File: src/rtl/line_follow_pkg.sv
// Shared types and constants for the line-follower controller.
// State encodings are visible on state_o, so their values are fixed.
package line_follow_pkg;

  typedef enum logic [2:0] {
    StInit    = 3'd0,
    StFollow  = 3'd1,
    StSteer   = 3'd2,
    StBeacon  = 3'd3,
    StDeadend = 3'd4
  } state_e;

  localparam logic [1:0] DIR_STOP = 2'b00;
  localparam logic [1:0] DIR_FWD  = 2'b01;
  localparam logic [1:0] DIR_REV  = 2'b10;

endpackage

File: src/rtl/line_follow_ctrl_pwm.sv
// Shared free-running PWM counter with one registered comparator per motor channel.
// A duty of 2**PWM_W (the widest value on i_duty_*) keeps the enable permanently on.
module pwm_gen #(
  parameter int unsigned PWM_W = 8
) (
  input  logic           i_clk,
  input  logic           i_reset,
  input  logic [PWM_W:0] i_duty_l,
  input  logic [PWM_W:0] i_duty_r,
  output logic           o_en_l,
  output logic           o_en_r
);

  logic [PWM_W-1:0] r_cnt;
  logic             r_en_l;
  logic             r_en_r;

  always_ff @(posedge i_clk) begin
    if (i_reset) begin
      r_cnt  <= '0;
      r_en_l <= 1'b0;
      r_en_r <= 1'b0;
    end else begin
      r_cnt  <= r_cnt + PWM_W'(1);
      r_en_l <= ({1'b0, r_cnt} < i_duty_l);
      r_en_r <= ({1'b0, r_cnt} < i_duty_r);
    end
  end

  assign o_en_l = r_en_l;
  assign o_en_r = r_en_r;

endmodule

File: src/rtl/line_follow_ctrl.sv
// Line-follower motor controller: IPS sensor array and IR beacon in, H-bridge direction
// codes and PWM enables out. Direction and duty are registered together with the state.
module line_follow_ctrl
  import line_follow_pkg::*;
#(
  parameter int unsigned N_IPS       = 3,
  parameter int unsigned PWM_W       = 8,
  parameter int unsigned DUTY_FWD    = 64,
  parameter int unsigned DUTY_TURN   = 192,
  parameter int unsigned LOST_TO     = 1000,
  parameter int unsigned BEACON_HOLD = 500
) (
  input  logic             clk,
  input  logic             reset,
  input  logic [N_IPS-1:0] ips,
  input  logic [1:0]       ir,
  output logic [1:0]       dir_l,
  output logic [1:0]       dir_r,
  output logic             en_l,
  output logic             en_r,
  output logic [2:0]       state_o,
  output logic             beacon_p
);

  localparam int unsigned C         = N_IPS / 2;
  localparam int unsigned PopW      = $clog2(N_IPS + 1);
  localparam int unsigned SteerW    = (LOST_TO > 1) ? $clog2(LOST_TO) : 1;
  localparam int unsigned HoldW     = (BEACON_HOLD > 1) ? $clog2(BEACON_HOLD) : 1;
  localparam int unsigned FullScale = 2 ** PWM_W;

  localparam logic [PWM_W:0] DutyFwd =
    (PWM_W + 1)'((DUTY_FWD >= FullScale) ? FullScale : DUTY_FWD);
  localparam logic [PWM_W:0] DutyTurn =
    (PWM_W + 1)'((DUTY_TURN >= FullScale) ? FullScale : DUTY_TURN);
  localparam logic [SteerW-1:0] SteerLast = SteerW'(LOST_TO - 1);
  localparam logic [HoldW-1:0]  HoldLast  = HoldW'(BEACON_HOLD - 1);

  state_e            r_state;
  logic [1:0]        r_dir_l;
  logic [1:0]        r_dir_r;
  logic [PWM_W:0]    r_duty;
  logic [SteerW-1:0] r_steer_cnt;
  logic [HoldW-1:0]  r_hold_cnt;
  logic              r_beacon_p;

  state_e            w_next;
  logic [1:0]        w_dir_l;
  logic [1:0]        w_dir_r;
  logic [PWM_W:0]    w_duty;
  logic [SteerW-1:0] w_steer_cnt;
  logic [HoldW-1:0]  w_hold_cnt;
  logic              w_beacon_p;
  logic [PopW-1:0]   w_l;
  logic [PopW-1:0]   w_r;
  logic              w_bal;
  logic              w_ir;
  logic              w_lost;

  // Sensors left of centre occupy ips[N_IPS-1:C+1], right of centre ips[C-1:0].
  always_comb begin
    w_l = '0;
    w_r = '0;
    for (int i = 0; i < C; i++) begin
      w_r = w_r + PopW'(ips[i]);
      w_l = w_l + PopW'(ips[C+1+i]);
    end
  end

  assign w_bal  = ips[C] && (w_l == w_r);
  assign w_ir   = (ir != 2'b00);
  assign w_lost = (ips == '0);

  always_comb begin
    w_next = r_state;
    unique case (r_state)
      StInit: w_next = StFollow;
      StFollow: begin
        if (w_ir)        w_next = StBeacon;
        else if (w_lost) w_next = StDeadend;
        else if (!w_bal) w_next = StSteer;
      end
      StSteer: begin
        if (w_ir)                          w_next = StBeacon;
        else if (w_lost)                   w_next = StDeadend;
        else if (w_bal)                    w_next = StFollow;
        else if (r_steer_cnt == SteerLast) w_next = StDeadend;
      end
      StBeacon: begin
        if ((r_hold_cnt >= HoldLast) && !w_ir) w_next = StFollow;
      end
      StDeadend: begin
        if (w_ir)         w_next = StBeacon;
        else if (!w_lost) w_next = StFollow;
      end
      default: w_next = StFollow;
    endcase
  end

  // Outputs describe the state being entered, so they line up with state_o.
  always_comb begin
    w_dir_l = DIR_STOP;
    w_dir_r = DIR_STOP;
    w_duty  = '0;
    if (w_next == StFollow) begin
      w_dir_l = DIR_FWD;
      w_dir_r = DIR_FWD;
      w_duty  = DutyFwd;
    end else if (w_next == StSteer) begin
      if (w_l > w_r) begin
        w_dir_l = DIR_REV;
        w_dir_r = DIR_FWD;
        w_duty  = DutyTurn;
      end else if (w_r > w_l) begin
        w_dir_l = DIR_FWD;
        w_dir_r = DIR_REV;
        w_duty  = DutyTurn;
      end else begin
        w_dir_l = DIR_FWD;
        w_dir_r = DIR_FWD;
        w_duty  = DutyFwd;
      end
    end
  end

  always_comb begin
    w_steer_cnt = '0;
    w_hold_cnt  = '0;
    w_beacon_p  = (w_next == StBeacon) && (r_state != StBeacon);
    if ((r_state == StSteer) && (w_next == StSteer) && (r_steer_cnt < SteerLast)) begin
      w_steer_cnt = r_steer_cnt + SteerW'(1);
    end else if ((r_state == StSteer) && (w_next == StSteer)) begin
      w_steer_cnt = r_steer_cnt;
    end
    if ((r_state == StBeacon) && (w_next == StBeacon)) begin
      w_hold_cnt = (r_hold_cnt < HoldLast) ? r_hold_cnt + HoldW'(1) : r_hold_cnt;
    end
  end

  always_ff @(posedge clk) begin
    if (reset) begin
      r_state     <= StInit;
      r_dir_l     <= DIR_STOP;
      r_dir_r     <= DIR_STOP;
      r_duty      <= '0;
      r_steer_cnt <= '0;
      r_hold_cnt  <= '0;
      r_beacon_p  <= 1'b0;
    end else begin
      r_state     <= w_next;
      r_dir_l     <= w_dir_l;
      r_dir_r     <= w_dir_r;
      r_duty      <= w_duty;
      r_steer_cnt <= w_steer_cnt;
      r_hold_cnt  <= w_hold_cnt;
      r_beacon_p  <= w_beacon_p;
    end
  end

  pwm_gen #(
    .PWM_W(PWM_W)
  ) u_pwm (
    .i_clk   (clk),
    .i_reset (reset),
    .i_duty_l(r_duty),
    .i_duty_r(r_duty),
    .o_en_l  (en_l),
    .o_en_r  (en_r)
  );

  assign dir_l    = r_dir_l;
  assign dir_r    = r_dir_r;
  assign state_o  = r_state;
  assign beacon_p = r_beacon_p;

endmodule

File: config.mk
export PLATFORM = ihp-sg13g2
export DESIGN_NAME = line_follow_ctrl
export DESIGN_NICKNAME = d
export VERILOG_FILES = /design/src/rtl/line_follow_pkg.sv /design/src/rtl/line_follow_ctrl_pwm.sv /design/src/rtl/line_follow_ctrl.sv
export SDC_FILE = /design/constraint.sdc
export NUM_CORES = 1
export LEC_CHECK = 0
export ABC_AREA = 1
export BUFFER_PORTS_ARGS = -buffer_cell sg13g2_buf_2
export CORE_MARGIN = 20
export CORE_UTILIZATION = 47
export DETAILED_ROUTE_END_ITERATION = 6
export HOLD_SLACK_MARGIN = 0.02
export PLACE_DENSITY = 0.65
export SYNTH_ARGS = -nofsm -noshare
export SYNTH_HDL_FRONTEND = slang
export SYNTH_SLANG_ARGS = --single-unit
File: constraint.sdc
create_clock -name clk -period 1.4 [get_ports clk]
set_input_delay 0.35 -clock clk [delete_from_list [all_inputs] [get_ports clk]]
set_output_delay 0.35 -clock clk [all_outputs]
set_load 0.02 [all_outputs]
Word level (Yosys, flattened, before mapping)
Index checks and enable logic that the tools add are counted.
{ "word_totals": {"ramBits": 0, "input_bits": 7, "register_bits": 45, "memories": 0, "word_cells": 71, "mem_bits_ro": 0, "latchBits": 0} }
{ "op_classes": {"add_sub_neg": 3, "n_reduce_logical": 12, "div_mod_pow": 0, "bitwise_logic": 2, "muxes": 24, "n_eq_ne": 11, "multipliers": 0, "n_lt_le_gt_ge": 6, "shift": 0} }
{ "op_table": {"columns": ["cell", "n"], "rows": [
  ["2-to-1 mux 3 bit", 10],
  ["2-to-1 mux 10 bit", 2],
  ["2-to-1 mux 8 bit", 2],
  ["2-to-1 mux 7 bit", 2],
  ["== test 3 x 2 -> 1 bit, second input constant", 4],
  ["case mux 3 bit (4 select lines)", 1],
  ["adder 10 x 1 -> 10 bit, second input constant", 1],
  ["== test 10 bit, second input constant", 1],
  ["< comparator 10 bit, second input constant", 1],
  ["adder 9 x 1 -> 9 bit, second input constant", 1],
  [">= comparator 9 bit, second input constant", 1],
  ["< comparator 8 x 9 -> 1 bit", 1],
  ["< comparator 9 bit, second input constant", 1],
  ["adder 8 x 1 -> 8 bit, second input constant", 1],
  ["== test 3 x 1 -> 1 bit, second input constant", 2],
  ["logical AND 1 bit", 6],
  ["2-to-1 mux 1 bit", 5],
  ["2-to-1 mux 2 bit", 2],
  ["OR reduction 4 bit", 1],
  ["== test 3 bit, second input constant", 1],
  ["logical NOT 3 bit", 1],
  ["inequality test 3 x 2 -> 1 bit, second input constant", 1],
  ["OR reduction 3 bit", 1],
  ["greater-than comparator 1 bit", 2],
  ["6 further kinds", 7]
]} }

Logic depth before layout (Yosys ltp)
Gate-level depths: netlist of the first run.
{ "logic_depth": {"word_depth": 10, "mapped_depth": 12, "depth_no_buf": 12} }

By module
From an unflattened synthesis of the first run, not the netlist that was laid out.
{ "hier_totals": {"cells_unflattened": 270, "hier_area_um2": 3831.8} }
{ "by_module_without_submodules": {"columns": ["module", "area_per_inst_um2", "seq_area_each_um2", "n_inst", "cells_per_inst"], "rows": [
  ["line_follow_ctrl", 2679.9, 1420.7, 1, 177],
  ["pwm_gen", 1151.9, 489.9, 1, 93]
]} }

Least setup slack after synthesis of the first run
Ideal clock, no wire load.
{ "synth_path": {"path_kind": "input port to flip-flop", "from": "input port ips[0]", "to": "register r_steer_cnt[2]", "arrival_time_ps": 1152, "setup_ps": 125, "path_slack_ps": 123, "stages": 10, "required_ps": 1275, "path_cell_list": "inv_1 > nand3_1 > nor2_2 > nor2_1 > o21ai_1 > nand2_2 > nor2_2 > nand3_1 > buf_8 > nor3_2"} }
{ "synth_between": {"elab_chain_len": 10, "word_cells_on_any_way": 17, "classes_between": "eq/ne: 3; mux: 10; reduce/logical: 4"} }
{ "synth_lines": {"columns": ["item", "line_no", "rtl"], "rows": [
  ["from (decl)", "line_follow_ctrl.sv:15", "input logic [N_IPS-1:0] ips,"],
  ["== test 1 bit", "line_follow_ctrl.sv:69", "assign w_bal = ips[C] && (w_l == w_r);"],
  ["logical AND 1 bit", "line_follow_ctrl.sv:69", null],
  ["2-to-1 mux 3 bit (on tied branches)", "line_follow_ctrl.sv:85, line_follow_ctrl.sv:80", null],
  ["2-to-1 mux 3 bit (on tied branches)", "line_follow_ctrl.sv:84, line_follow_ctrl.sv:79", null],
  ["2-to-1 mux 3 bit (on tied branches)", "line_follow_ctrl.sv:83, line_follow_ctrl.sv:78", null],
  ["case mux 3 bit (4 select lines) *", "line_follow_ctrl.sv:75", "unique case (r_state)"],
  ["== test 3 x 2 -> 1 bit *", "line_follow_ctrl.sv:129, line_follow_ctrl.sv:131", null],
  ["logical AND 1 bit *", "line_follow_ctrl.sv:129, line_follow_ctrl.sv:131", null],
  ["logical AND 1 bit", "line_follow_ctrl.sv:129", "if ((r_state == StSteer) && (w_next == StSteer) && (r_steer_cnt < SteerLast)) begin"],
  ["inequality test 2 x 1 -> 1 bit (no source line) / 2-to-1 mux 10 bit (equally long branches)", null, null],
  ["to (signal assigned)", "line_follow_ctrl.sv:153", "r_steer_cnt <= w_steer_cnt;"],
  ["to (decl)", "line_follow_ctrl.sv:42", "logic [SteerW-1:0] r_steer_cnt;"]
]} }
Every way passes the cells marked *; elsewhere a longest branch is shown, timed or not.
A chain may end at the register's enable or synchronous reset.

Worst setup path after layout of the first run
{ "layout_path": {"from": "register r_state[1] (netlist: state_o[1])", "to": "register r_steer_cnt[7]"} }
{ "layout_between": {"elab_chain_len": 9, "word_cells_on_any_way": 20, "classes_between": "eq/ne: 6; mux: 12; reduce/logical: 2"} }
{ "layout_lines": {"columns": ["item", "line_no", "rtl"], "rows": [
  ["from (decl)", "line_follow_ctrl.sv:38", "state_e r_state;"],
  ["from (signal assigned)", "line_follow_ctrl.sv:141", "r_state <= StInit;"],
  ["from (signal assigned)", "line_follow_ctrl.sv:149", "r_state <= w_next;"],
  ["2-to-1 mux 3 bit", "line_follow_ctrl.sv:86", "else if (r_steer_cnt == SteerLast) w_next = StDeadend;"],
  ["2-to-1 mux 3 bit", "line_follow_ctrl.sv:85", "else if (w_bal) w_next = StFollow;"],
  ["2-to-1 mux 3 bit", "line_follow_ctrl.sv:84", "else if (w_lost) w_next = StDeadend;"],
  ["2-to-1 mux 3 bit", "line_follow_ctrl.sv:83", "if (w_ir) w_next = StBeacon;"],
  ["case mux 3 bit (4 select lines)", "line_follow_ctrl.sv:75", null],
  ["== test 3 x 2 -> 1 bit", "line_follow_ctrl.sv:129, line_follow_ctrl.sv:131", null],
  ["logical AND 1 bit *", "line_follow_ctrl.sv:129, line_follow_ctrl.sv:131", null],
  ["logical AND 1 bit", "line_follow_ctrl.sv:129", null],
  ["inequality test 2 x 1 -> 1 bit (no source line) / 2-to-1 mux 10 bit (equally long branches)", null, null]
]} }
Marked as above.

==> results_dict.tcl, run 1 <==
set metrics [dict create \
    status "finished, final reports clean" \
    syn_to_final_growth_pct 21.8 \
    drc 0 \
    fillers 360 \
    leakage_nw 177 \
    io_pins 17 \
    worstPathArrival_ns 1.40 \
    hp-class "reg2reg" \
    layout_common_cells "tiehi, dfrbpq_1, nor2_1, inv_1, buf_1" \
    crit_path_end "r_steer_cnt[7]" \
    setup_tns_ns 0 \
    worst-path-max-fanout 8 \
    cts.path.max_buffers 2 \
    wl_metal4_um 125 \
    portBuffers 16 \
    synth.top_cell.area_share 0.553 \
    fmax_mhz 768 \
    tap_cells 0 \
    fanout_violations 0 \
    worstSetupEndpointType "register" \
    cts_made_buffers 9 \
    die_y_um 125 \
    cts_tree "built" \
    wl_metal3_um 2090 \
    yosysWarnings 1 \
    synth_flop_cell "dfrbpq_1" \
    drive_above_1_share 0.184 \
    core_um2 6710 \
    track_usage 0.0467 \
    diodes 0 \
    hold_viol 0 \
    drt_iter0_drc 59 \
    h-tree-depth 3 \
    worst_slack_ns 0.0972 \
    dp_slack_ns -0.122 \
    power_density_nw_per_um2 583 \
    grt_pass1_wl_um 7980 \
    worst_clock_skew_ns 0.00556 \
    routed-via-count 1457 \
    final_common_cell "tiehi" \
    synth_top_area_cell "dfrbpq_1" \
    grt_overflow 0 \
    ir_drop_mv 5.93 \
    ys_types 27 \
    fin_nets 306 \
    clk_pin_slew_ns 0.04 \
    ys_seq_area_frac 0.553 \
    drt-total-wl_um 4770 \
    initial_core_util 0.502 \
    die_area_um2 15500 \
    timing.rr.start "state_o[1]" \
    grt_max_degree 9 \
    regToRegSetupSlack_ns 0.1 \
    startpoint_type "register" \
    cts.sinks 38 \
    fin_area_um2 4100 \
    grt_pass1_vias 1481 \
    synth.top_cells.by_area "dfrbpq_1, nor2_1, nor3_1, nor2_2, inv_1" \
    dp_hpwl_um 3710 \
    metal2_length_um 2550 \
    hold_buffers 0 \
    synth-seq-cells 38 \
    antenna_found_initial 0 \
    ant_nets 0 \
    synthCells 211 \
    r2r_cells 9 \
    gp_congestion 0.486 \
    worst_pin_slew_ns 0.163 \
    rows 21 \
    report.final.slew_viol_count 0 \
    place_area_um2 3930 \
    via_per_inst 4.87 \
    drtPass1Iterations 4 \
    finalCritPeriodShare 0.931 \
    min_period_ns 1.30 \
    path_class "reg2reg" \
    reg2reg_to "r_steer_cnt[7]" \
    whs_ns 0.274 \
    drt-wirelength-per-cell_um 16.0 \
    setup_viol 0 \
    synth.avg_cell_area_um2 16.0 \
    cap_violations 0 \
    netlist_area_um2 3370 \
    insertion_delay_ns 0.23 \
    critPathLaunch "state_o[1]" \
    die_x_um 125 \
    max_slew_margin 0.935 \
    cp.required_ns 1.50 \
    cts-root-buf "buf_4" \
]
kinds of logic after synthesis:
| kind of cell | count (synthesis) | share of synthesized area |
|---|---|---|
| AOI/OAI and AO/OA | 15 | 0.0431 |
| xor gates and xnor gates | 5 | 0.0215 |
| buffers and inverters | 29 | 0.0539 |
| DFF | 38 | 0.553 |
| other | 1 | 0.00215 |
| and+or+nand+nor | 123 | 0.327 |
per-layer routing:
| layer | part of all wire | GRT usage |
|---|---|---|
| Metal5 | 0 | 0 |
| Metal4 | 0.026 | 0 |
| Metal3 | 0.44 | 0.0738 |
| Metal2 | 0.54 | 0.119 |
worst min path at each step:
stage                         from        endpoint  slack (ns)  cells past startpoint
finish              u_pwm.r_cnt[0]  u_pwm.r_cnt[0]        0.27                      1
global route        u_pwm.r_cnt[0]  u_pwm.r_cnt[0]        0.28                      1
CTS                 u_pwm.r_cnt[0]  u_pwm.r_cnt[0]        0.28                      1
detailed placement  u_pwm.r_cnt[0]  u_pwm.r_cnt[0]        0.26                      1
global placement    u_pwm.r_cnt[0]  u_pwm.r_cnt[0]        0.26                      1
floorplan           u_pwm.r_cnt[0]  u_pwm.r_cnt[0]        0.25                      1
what timing repair did:
item,in CTS,in global routing
setup buffers,0,3
gates resized for setup,0,3
endpoints found under the setup margin,0,8
endpoints found under the hold margin,0,0
critical path, stage by stage (launching register included):
cell	delay, ns
dfrbpq_1	0.25
nand3_1	0.16
inv_1	0.11
nor2_1	0.08
nor2_2	0.08
nand2_2	0.07
nor2_2	0.06
nand3_1	0.14
buf_4	0.15
nor3_2	0.07
area by class of cell:
| type | count | area (um^2) | share of cell area |
|---|---|---|---|
| clock buffer | 9 | 131 | 0.0318 |
| clock inverter | 2 | 10.9 | 0.00265 |
| inverter | 26 | 143 | 0.0349 |
| multi-input combinational | 143 | 1330 | 0.323 |
| sequential | 38 | 1860 | 0.454 |
| tie | 38 | 276 | 0.0672 |
| timing repair buffer | 43 | 352 | 0.0858 |
stage by stage:
step                instances  utilization  power, mW
global placement          285        0.586       1.92
floorplan                 248            -       1.79
finish                    299        0.612       2.39
detailed placement        285        0.586       1.93
CTS                       296        0.607       2.41
global route              299        0.612       2.50
report_power, final:
part / internal, mW / switching (mW)
logic: 0.129 / 0.189
registers: 1.57 / 0.0241
clock network: 0.240 / 0.241
synthesized netlist by cell type, types with 6 or more instances:
library cell,n
nand2b_1,6
dfrbpq_1,38
a21oi_1,8
nor2_1,33
nor2_2,13
nor2b_1,6
nand3_1,14
nand2_1,16
inv_1,25
nor3_1,17
flip-flops by register name, summed over array words and instances, names as in the netlist, 2 cells and up:
register     flops
r_steer_cnt     10
r_hold_cnt       9
u_pwm.r_cnt      8
state_o          3
dir_l            2
dir_r            2
r_duty           2
Power figures use the tool's default switching activity.
==> run 2, diff against run 1 <==
--- a/config.mk
+++ b/config.mk
@@ -11,6 +11,7 @@
 export CORE_UTILIZATION = 47
 export DETAILED_ROUTE_END_ITERATION = 6
 export HOLD_SLACK_MARGIN = 0.02
+export MAX_ROUTING_LAYER = Metal4
 export PLACE_DENSITY = 0.65
 export SYNTH_ARGS = -nofsm -noshare
 export SYNTH_HDL_FRONTEND = slang
==> run 2 against run 1 <==
Clock skew hardly changed. Critical path type unchanged. Die area stayed put. Core utilization stayed put. Via count is 1.0% lower. Critical path depth stayed put. First-iteration DRC count is 10% lower.
==> results_dict.tcl, run 2 (synthesis gave the netlist of run 1 again) <==
set metrics [dict create \
    diodes 0 \
    report.final.slew_viol_count 0 \
    ir_drop_mv 5.95 \
    worst-path-max-fanout 8 \
    highest_layer "Metal4" \
    status "finished, final reports clean" \
    cts-root-buf "buf_4" \
    fin_nets 306 \
    track_usage 0.0645 \
    r2r_cells 9 \
    regArea_um2 1860 \
    final_common_cell "tiehi" \
    tap_cells 0 \
    utilization 0.612 \
    max_stage_delay_ns 0.26 \
    fillers 360 \
    total_power_mw 2.39 \
    finalCritPeriodShare 0.943 \
    drc 0 \
    hold_viol 0 \
    gp_congestion 0.600 \
    min_path_cells 1 \
    die_x_um 125 \
    fmax_mhz 758 \
    drt-wirelength-per-cell_um 15.9 \
    wl_metal3_um 2040 \
    die_y_um 125 \
    routed-via-count 1442 \
    antenna_found_initial 0 \
    fanout_violations 0 \
    drtPass1Iterations 4 \
    wl_metal4_um 90 \
    hold_buffers 0 \
    ant_nets 0 \
    worst_clock_skew_ns 0.00577 \
    reg_top3 "r_steer_cnt x10, r_hold_cnt x9, u_pwm.r_cnt x8" \
    min_period_ns 1.32 \
    cts_tree "built" \
    cts.sinks 38 \
    cp.required_ns 1.50 \
    path_class "reg2reg" \
    initial_core_util 0.502 \
    grt_overflow 0 \
    worstSetupEndpointType "register" \
    h-tree-depth 3 \
    syn_to_final_growth_pct 21.8 \
    grt_max_degree 9 \
    dp_cells 285 \
    hp-class "reg2reg" \
    leakage_nw 177 \
    io_pins 17 \
    drt_iter0_drc 53 \
    cts.path.max_buffers 2 \
    grt_pass1_vias 1500 \
    setup_viol 0 \
    portBuffers 16 \
    insertion_delay_ns 0.23 \
    max_slew_margin 0.934 \
    instances_no_fill 299 \
    core_um2 6710 \
    cts_made_buffers 9 \
    clk_pin_slew_ns 0.04 \
    worst-path-stages 9 \
    largest_reg_flops 10 \
    power_density_nw_per_um2 583 \
    grt_pass1_wl_um 7980 \
    layout_common_cells "tiehi, dfrbpq_1, nor2_1, inv_1, buf_1" \
    path_buf_inv 2 \
    rows 21 \
    slowest_stage "dfrbpq_1" \
    cap_violations 0 \
    crit_family "simple AND/OR/NAND/NOR gates" \
    die_area_um2 15500 \
    startpoint_type "register" \
    via_per_inst 4.82 \
    drive_above_1_share 0.184 \
    worst_pin_slew_ns 0.165 \
    multi_input_area_um2 1330 \
    dp_slack_ns -0.122 \
    worst_slack_ns 0.0801 \
    worstPathArrival_ns 1.42 \
    drt-total-wl_um 4760 \
    metal2_length_um 2630 \
    top_register "r_steer_cnt" \
    worstPathCellList "nand3_1 -> inv_1 -> nor2_1 -> nor2_2 -> nand2_2 -> nor2_2 -> nand3_1 -> buf_4 -> nor3_2" \
    dp_hpwl_um 3710 \
]
[run 2: cell counts in the layout (fill, tap and decap cells not counted)]
Identical to the previous run, type by type.
[run 2: layer usage]
metal | GRT usage | up-vias
Metal1 | - | 846
Metal3 | 0.0753 | 20
Metal2 | 0.115 | 576
Metal5 | - | -
Metal4 | 0 | 0
[run 2: final cells by class]
| class | count | share of cell area |
|---|---|---|
| Clock inverter | 2 | 0.00265 |
| Timing Repair Buffer | 43 | 0.0858 |
| Multi-Input combinational cell | 143 | 0.323 |
| Tie cell | 38 | 0.0672 |
| Clock buffer | 9 | 0.0318 |
| Inverter | 26 | 0.0349 |
| Sequential cell | 38 | 0.454 |
[run 2: where the power goes]
part | switching, mW | internal (mW)
logic | 0.189 | 0.129
clock network | 0.242 | 0.240
registers | 0.0249 | 1.57
[run 2: path summary, 6_finish.rpt]
check            startpoint              to  slack [ns]
max reg2reg      state_o[1]  r_steer_cnt[7]        0.08
min reg2reg  u_pwm.r_cnt[0]  u_pwm.r_cnt[0]        0.27
max              state_o[1]  r_steer_cnt[7]        0.08
min          u_pwm.r_cnt[0]  u_pwm.r_cnt[0]        0.27
[run 2: what timing repair did]
item / 4_1_cts / 5_1_grt
setup buffers: 0 / 3
gates resized for setup: 0 / 3
setup endpoints to repair: 0 / 8
[run 2: per-stage QoR]
step	setup TNS, ns	hold WS [ns]	cell area, um^2
2_1_floorplan	0	0.246	3640
3_3_place_gp	-0.0835	0.260	3930
3_5_place_dp	-0.875	0.264	3930
4_1_cts	0	0.277	4070
5_1_grt	-0.0167	0.283	4100
6_report	0	0.270	4100
==> run 3, diff against run 2 <==
==> constraint.sdc (replaced) <==
create_clock -name clk -period 1.6 [get_ports clk]
set_input_delay 0.4 -clock clk [delete_from_list [all_inputs] [get_ports clk]]
set_output_delay 0.4 -clock clk [all_outputs]
set_load 0.02 [all_outputs]
==> run 3 against run 2 <==
Global-route usage fell by 0.44 points. Cell count shrank 7.0%. Wire length is 5.5% lower. Register-to-register slack improved by 0.17 ns. Clock-buffer cell count did not move. Hold slack better by 0.00058 ns. Combinational power fell by 22%. Clock power is 14% lower. Die area did not move. Sequential cell count stayed put. Sequential power fell by 13%. Critical path type is now in2reg.
==> results_dict.tcl, run 3 (synthesis gave the netlist of run 1 again) <==
set metrics [dict create \
    die_y_um 125 \
    grt_overflow 0 \
    grt_pass1_wl_um 7580 \
    track_usage 0.0601 \
    pwr-share-clk 0.202 \
    seq_power_share 0.678 \
    via_per_inst 4.90 \
    dp_hpwl_um 3570 \
    worst-path-stages 11 \
    postCtsSetupBuffers 0 \
    cap_violations 0 \
    wl_metal3_um 2080 \
    ir_drop_mv 4.49 \
    top_register "r_steer_cnt" \
    metal2_length_um 2350 \
    wl_metal4_um 63 \
    cts_resized 0 \
    path_buf_inv 3 \
    cts_tree "built" \
    worst_pin_slew_ns 0.196 \
    worstSetupEndpointType "register" \
    portBuffers 16 \
    ant_nets 0 \
    die_area_um2 15500 \
    worst_clock_skew_ns 0.00200 \
    p_int_mw 1.67 \
    fanout_violations 0 \
    gp_congestion 0.600 \
    tap_cells 0 \
    report.final.slew_viol_count 0 \
    clk_pin_slew_ns 0.04 \
    swShare 0.186 \
    timing.rr.start "state_o[1]" \
    cts_made_buffers 9 \
    io_pins 17 \
    drc 0 \
    hp-class "reg2reg" \
    worstPathCellList "buf_2 -> inv_1 -> nand3_1 -> nor2_2 -> nor2_1 -> o21ai_1 -> nand2_2 -> nor2_2 -> nand3_1 -> buf_8 -> nor3_2" \
    h-tree-depth 3 \
    largest_reg_flops 10 \
    syn_to_final_growth_pct 17.1 \
    crit_family "simple AND/OR/NAND/NOR gates" \
    fin_nets 285 \
    cp.required_ns 1.69 \
    r2r_cells 9 \
    rsz0062_at_grt "no" \
    reg_top3 "r_steer_cnt x10, r_hold_cnt x9, u_pwm.r_cnt x8" \
    min_period_ns 1.37 \
    fmax_mhz 732 \
    switching_power_mw 0.383 \
    critPathLaunch "ips[0]" \
    max_slew_margin 0.922 \
    drt-wirelength-per-cell_um 16.2 \
    cts-root-buf "buf_4" \
    worstPathArrival_ns 1.46 \
    finalCritPeriodShare 0.854 \
    slowest_stage "nand3_1" \
    utilization 0.588 \
    setup_viol 0 \
    rows 21 \
    dp_slack_ns 0.00931 \
    max_stage_delay_ns 0.19 \
    die_x_um 125 \
    worst-path-max-fanout 8 \
    regArea_um2 1860 \
    fin_area_um2 3950 \
    setup_tns_ns 0 \
    combinationalPowerShare 0.120 \
    cts.path.max_buffers 2 \
    worst_slack_ns 0.233 \
    power_density_nw_per_um2 521 \
    path_class "in2reg" \
    layout_common_cells "dfrbpq_1, tiehi, nor2_1, inv_1, nor3_1" \
    drt-total-wl_um 4500 \
    multi_input_area_um2 1320 \
    insertion_delay_ns 0.22 \
    status "finished, final reports clean" \
    startpoint_type "input pin" \
    regToRegSetupSlack_ns 0.25 \
    routed-via-count 1362 \
    cts.sinks 38 \
    drive_above_1_share 0.180 \
    grt_max_degree 9 \
    place_area_um2 3800 \
    hold_viol 0 \
    grt_pass1_vias 1452 \
    leakage_nw 183 \
    core_um2 6710 \
    diodes 0 \
    initial_core_util 0.502 \
    drt_iter0_drc 17 \
    hold_buffers 0 \
    drtPass1Iterations 4 \
    reg2reg_to "r_steer_cnt[7]" \
    fillers 379 \
    crit_path_end "r_steer_cnt[7]" \
    antenna_found_initial 0 \
]
-- run 3: metrics by stage --
step	hold slack (ns)	cells	power (mW)
6_report	0.271	278	2.06
2_1_floorplan	0.246	248	1.57
3_5_place_dp	0.261	267	1.66
4_1_cts	0.273	278	2.08
5_1_grt	0.286	278	2.14
3_3_place_gp	0.260	267	1.66
-- run 3: power groups by stage --
stage	logic [mW]	registers (mW)	clock network, mW
CTS	0.250	1.39	0.437
global route	0.276	1.40	0.470
finish	0.247	1.39	0.416
floorplan	0.140	1.43	0
detailed placement	0.249	1.41	0
global placement	0.247	1.41	0
-- run 3: cell type report --
class | instances | share of cell area
inverters | 26 | 0.0363
repair buffers | 22 | 0.0520
flip-flops and latches | 38 | 0.472
tie cells | 38 | 0.0699
clock inverters | 2 | 0.00276
multi-input cells | 143 | 0.334
clock buffers | 9 | 0.0331
-- run 3: worst min path at each step --
stage	start	end	slack (ns)	cells after the start
2_1_floorplan	u_pwm.r_cnt[0]	u_pwm.r_cnt[0]	0.25	1
3_3_place_gp	u_pwm.r_cnt[0]	u_pwm.r_cnt[0]	0.26	1
3_5_place_dp	u_pwm.r_cnt[0]	u_pwm.r_cnt[0]	0.26	1
4_1_cts	u_pwm.r_cnt[0]	u_pwm.r_cnt[0]	0.27	1
5_1_grt	u_pwm.r_cnt[0]	u_pwm.r_cnt[0]	0.29	1
6_report	u_pwm.r_cnt[0]	u_pwm.r_cnt[0]	0.27	1
-- run 3: routing by layer --
metal,share of wire,GRT usage,up-vias
Metal1,-,-,798
Metal2,0.52,0.101,553
Metal3,0.46,0.0749,11
Metal4,0.014,0,0
Metal5,0,-,-
-- run 3: worst reg2reg max path, stage delays in order (launching register included) --
cell	delay, ns
dfrbpq_1	0.25
nand3_1	0.16
inv_1	0.10
nor2_1	0.08
nor2_2	0.07
nand2_2	0.08
nor2_2	0.06
nand3_1	0.19
buf_8	0.15
nor3_2	0.06
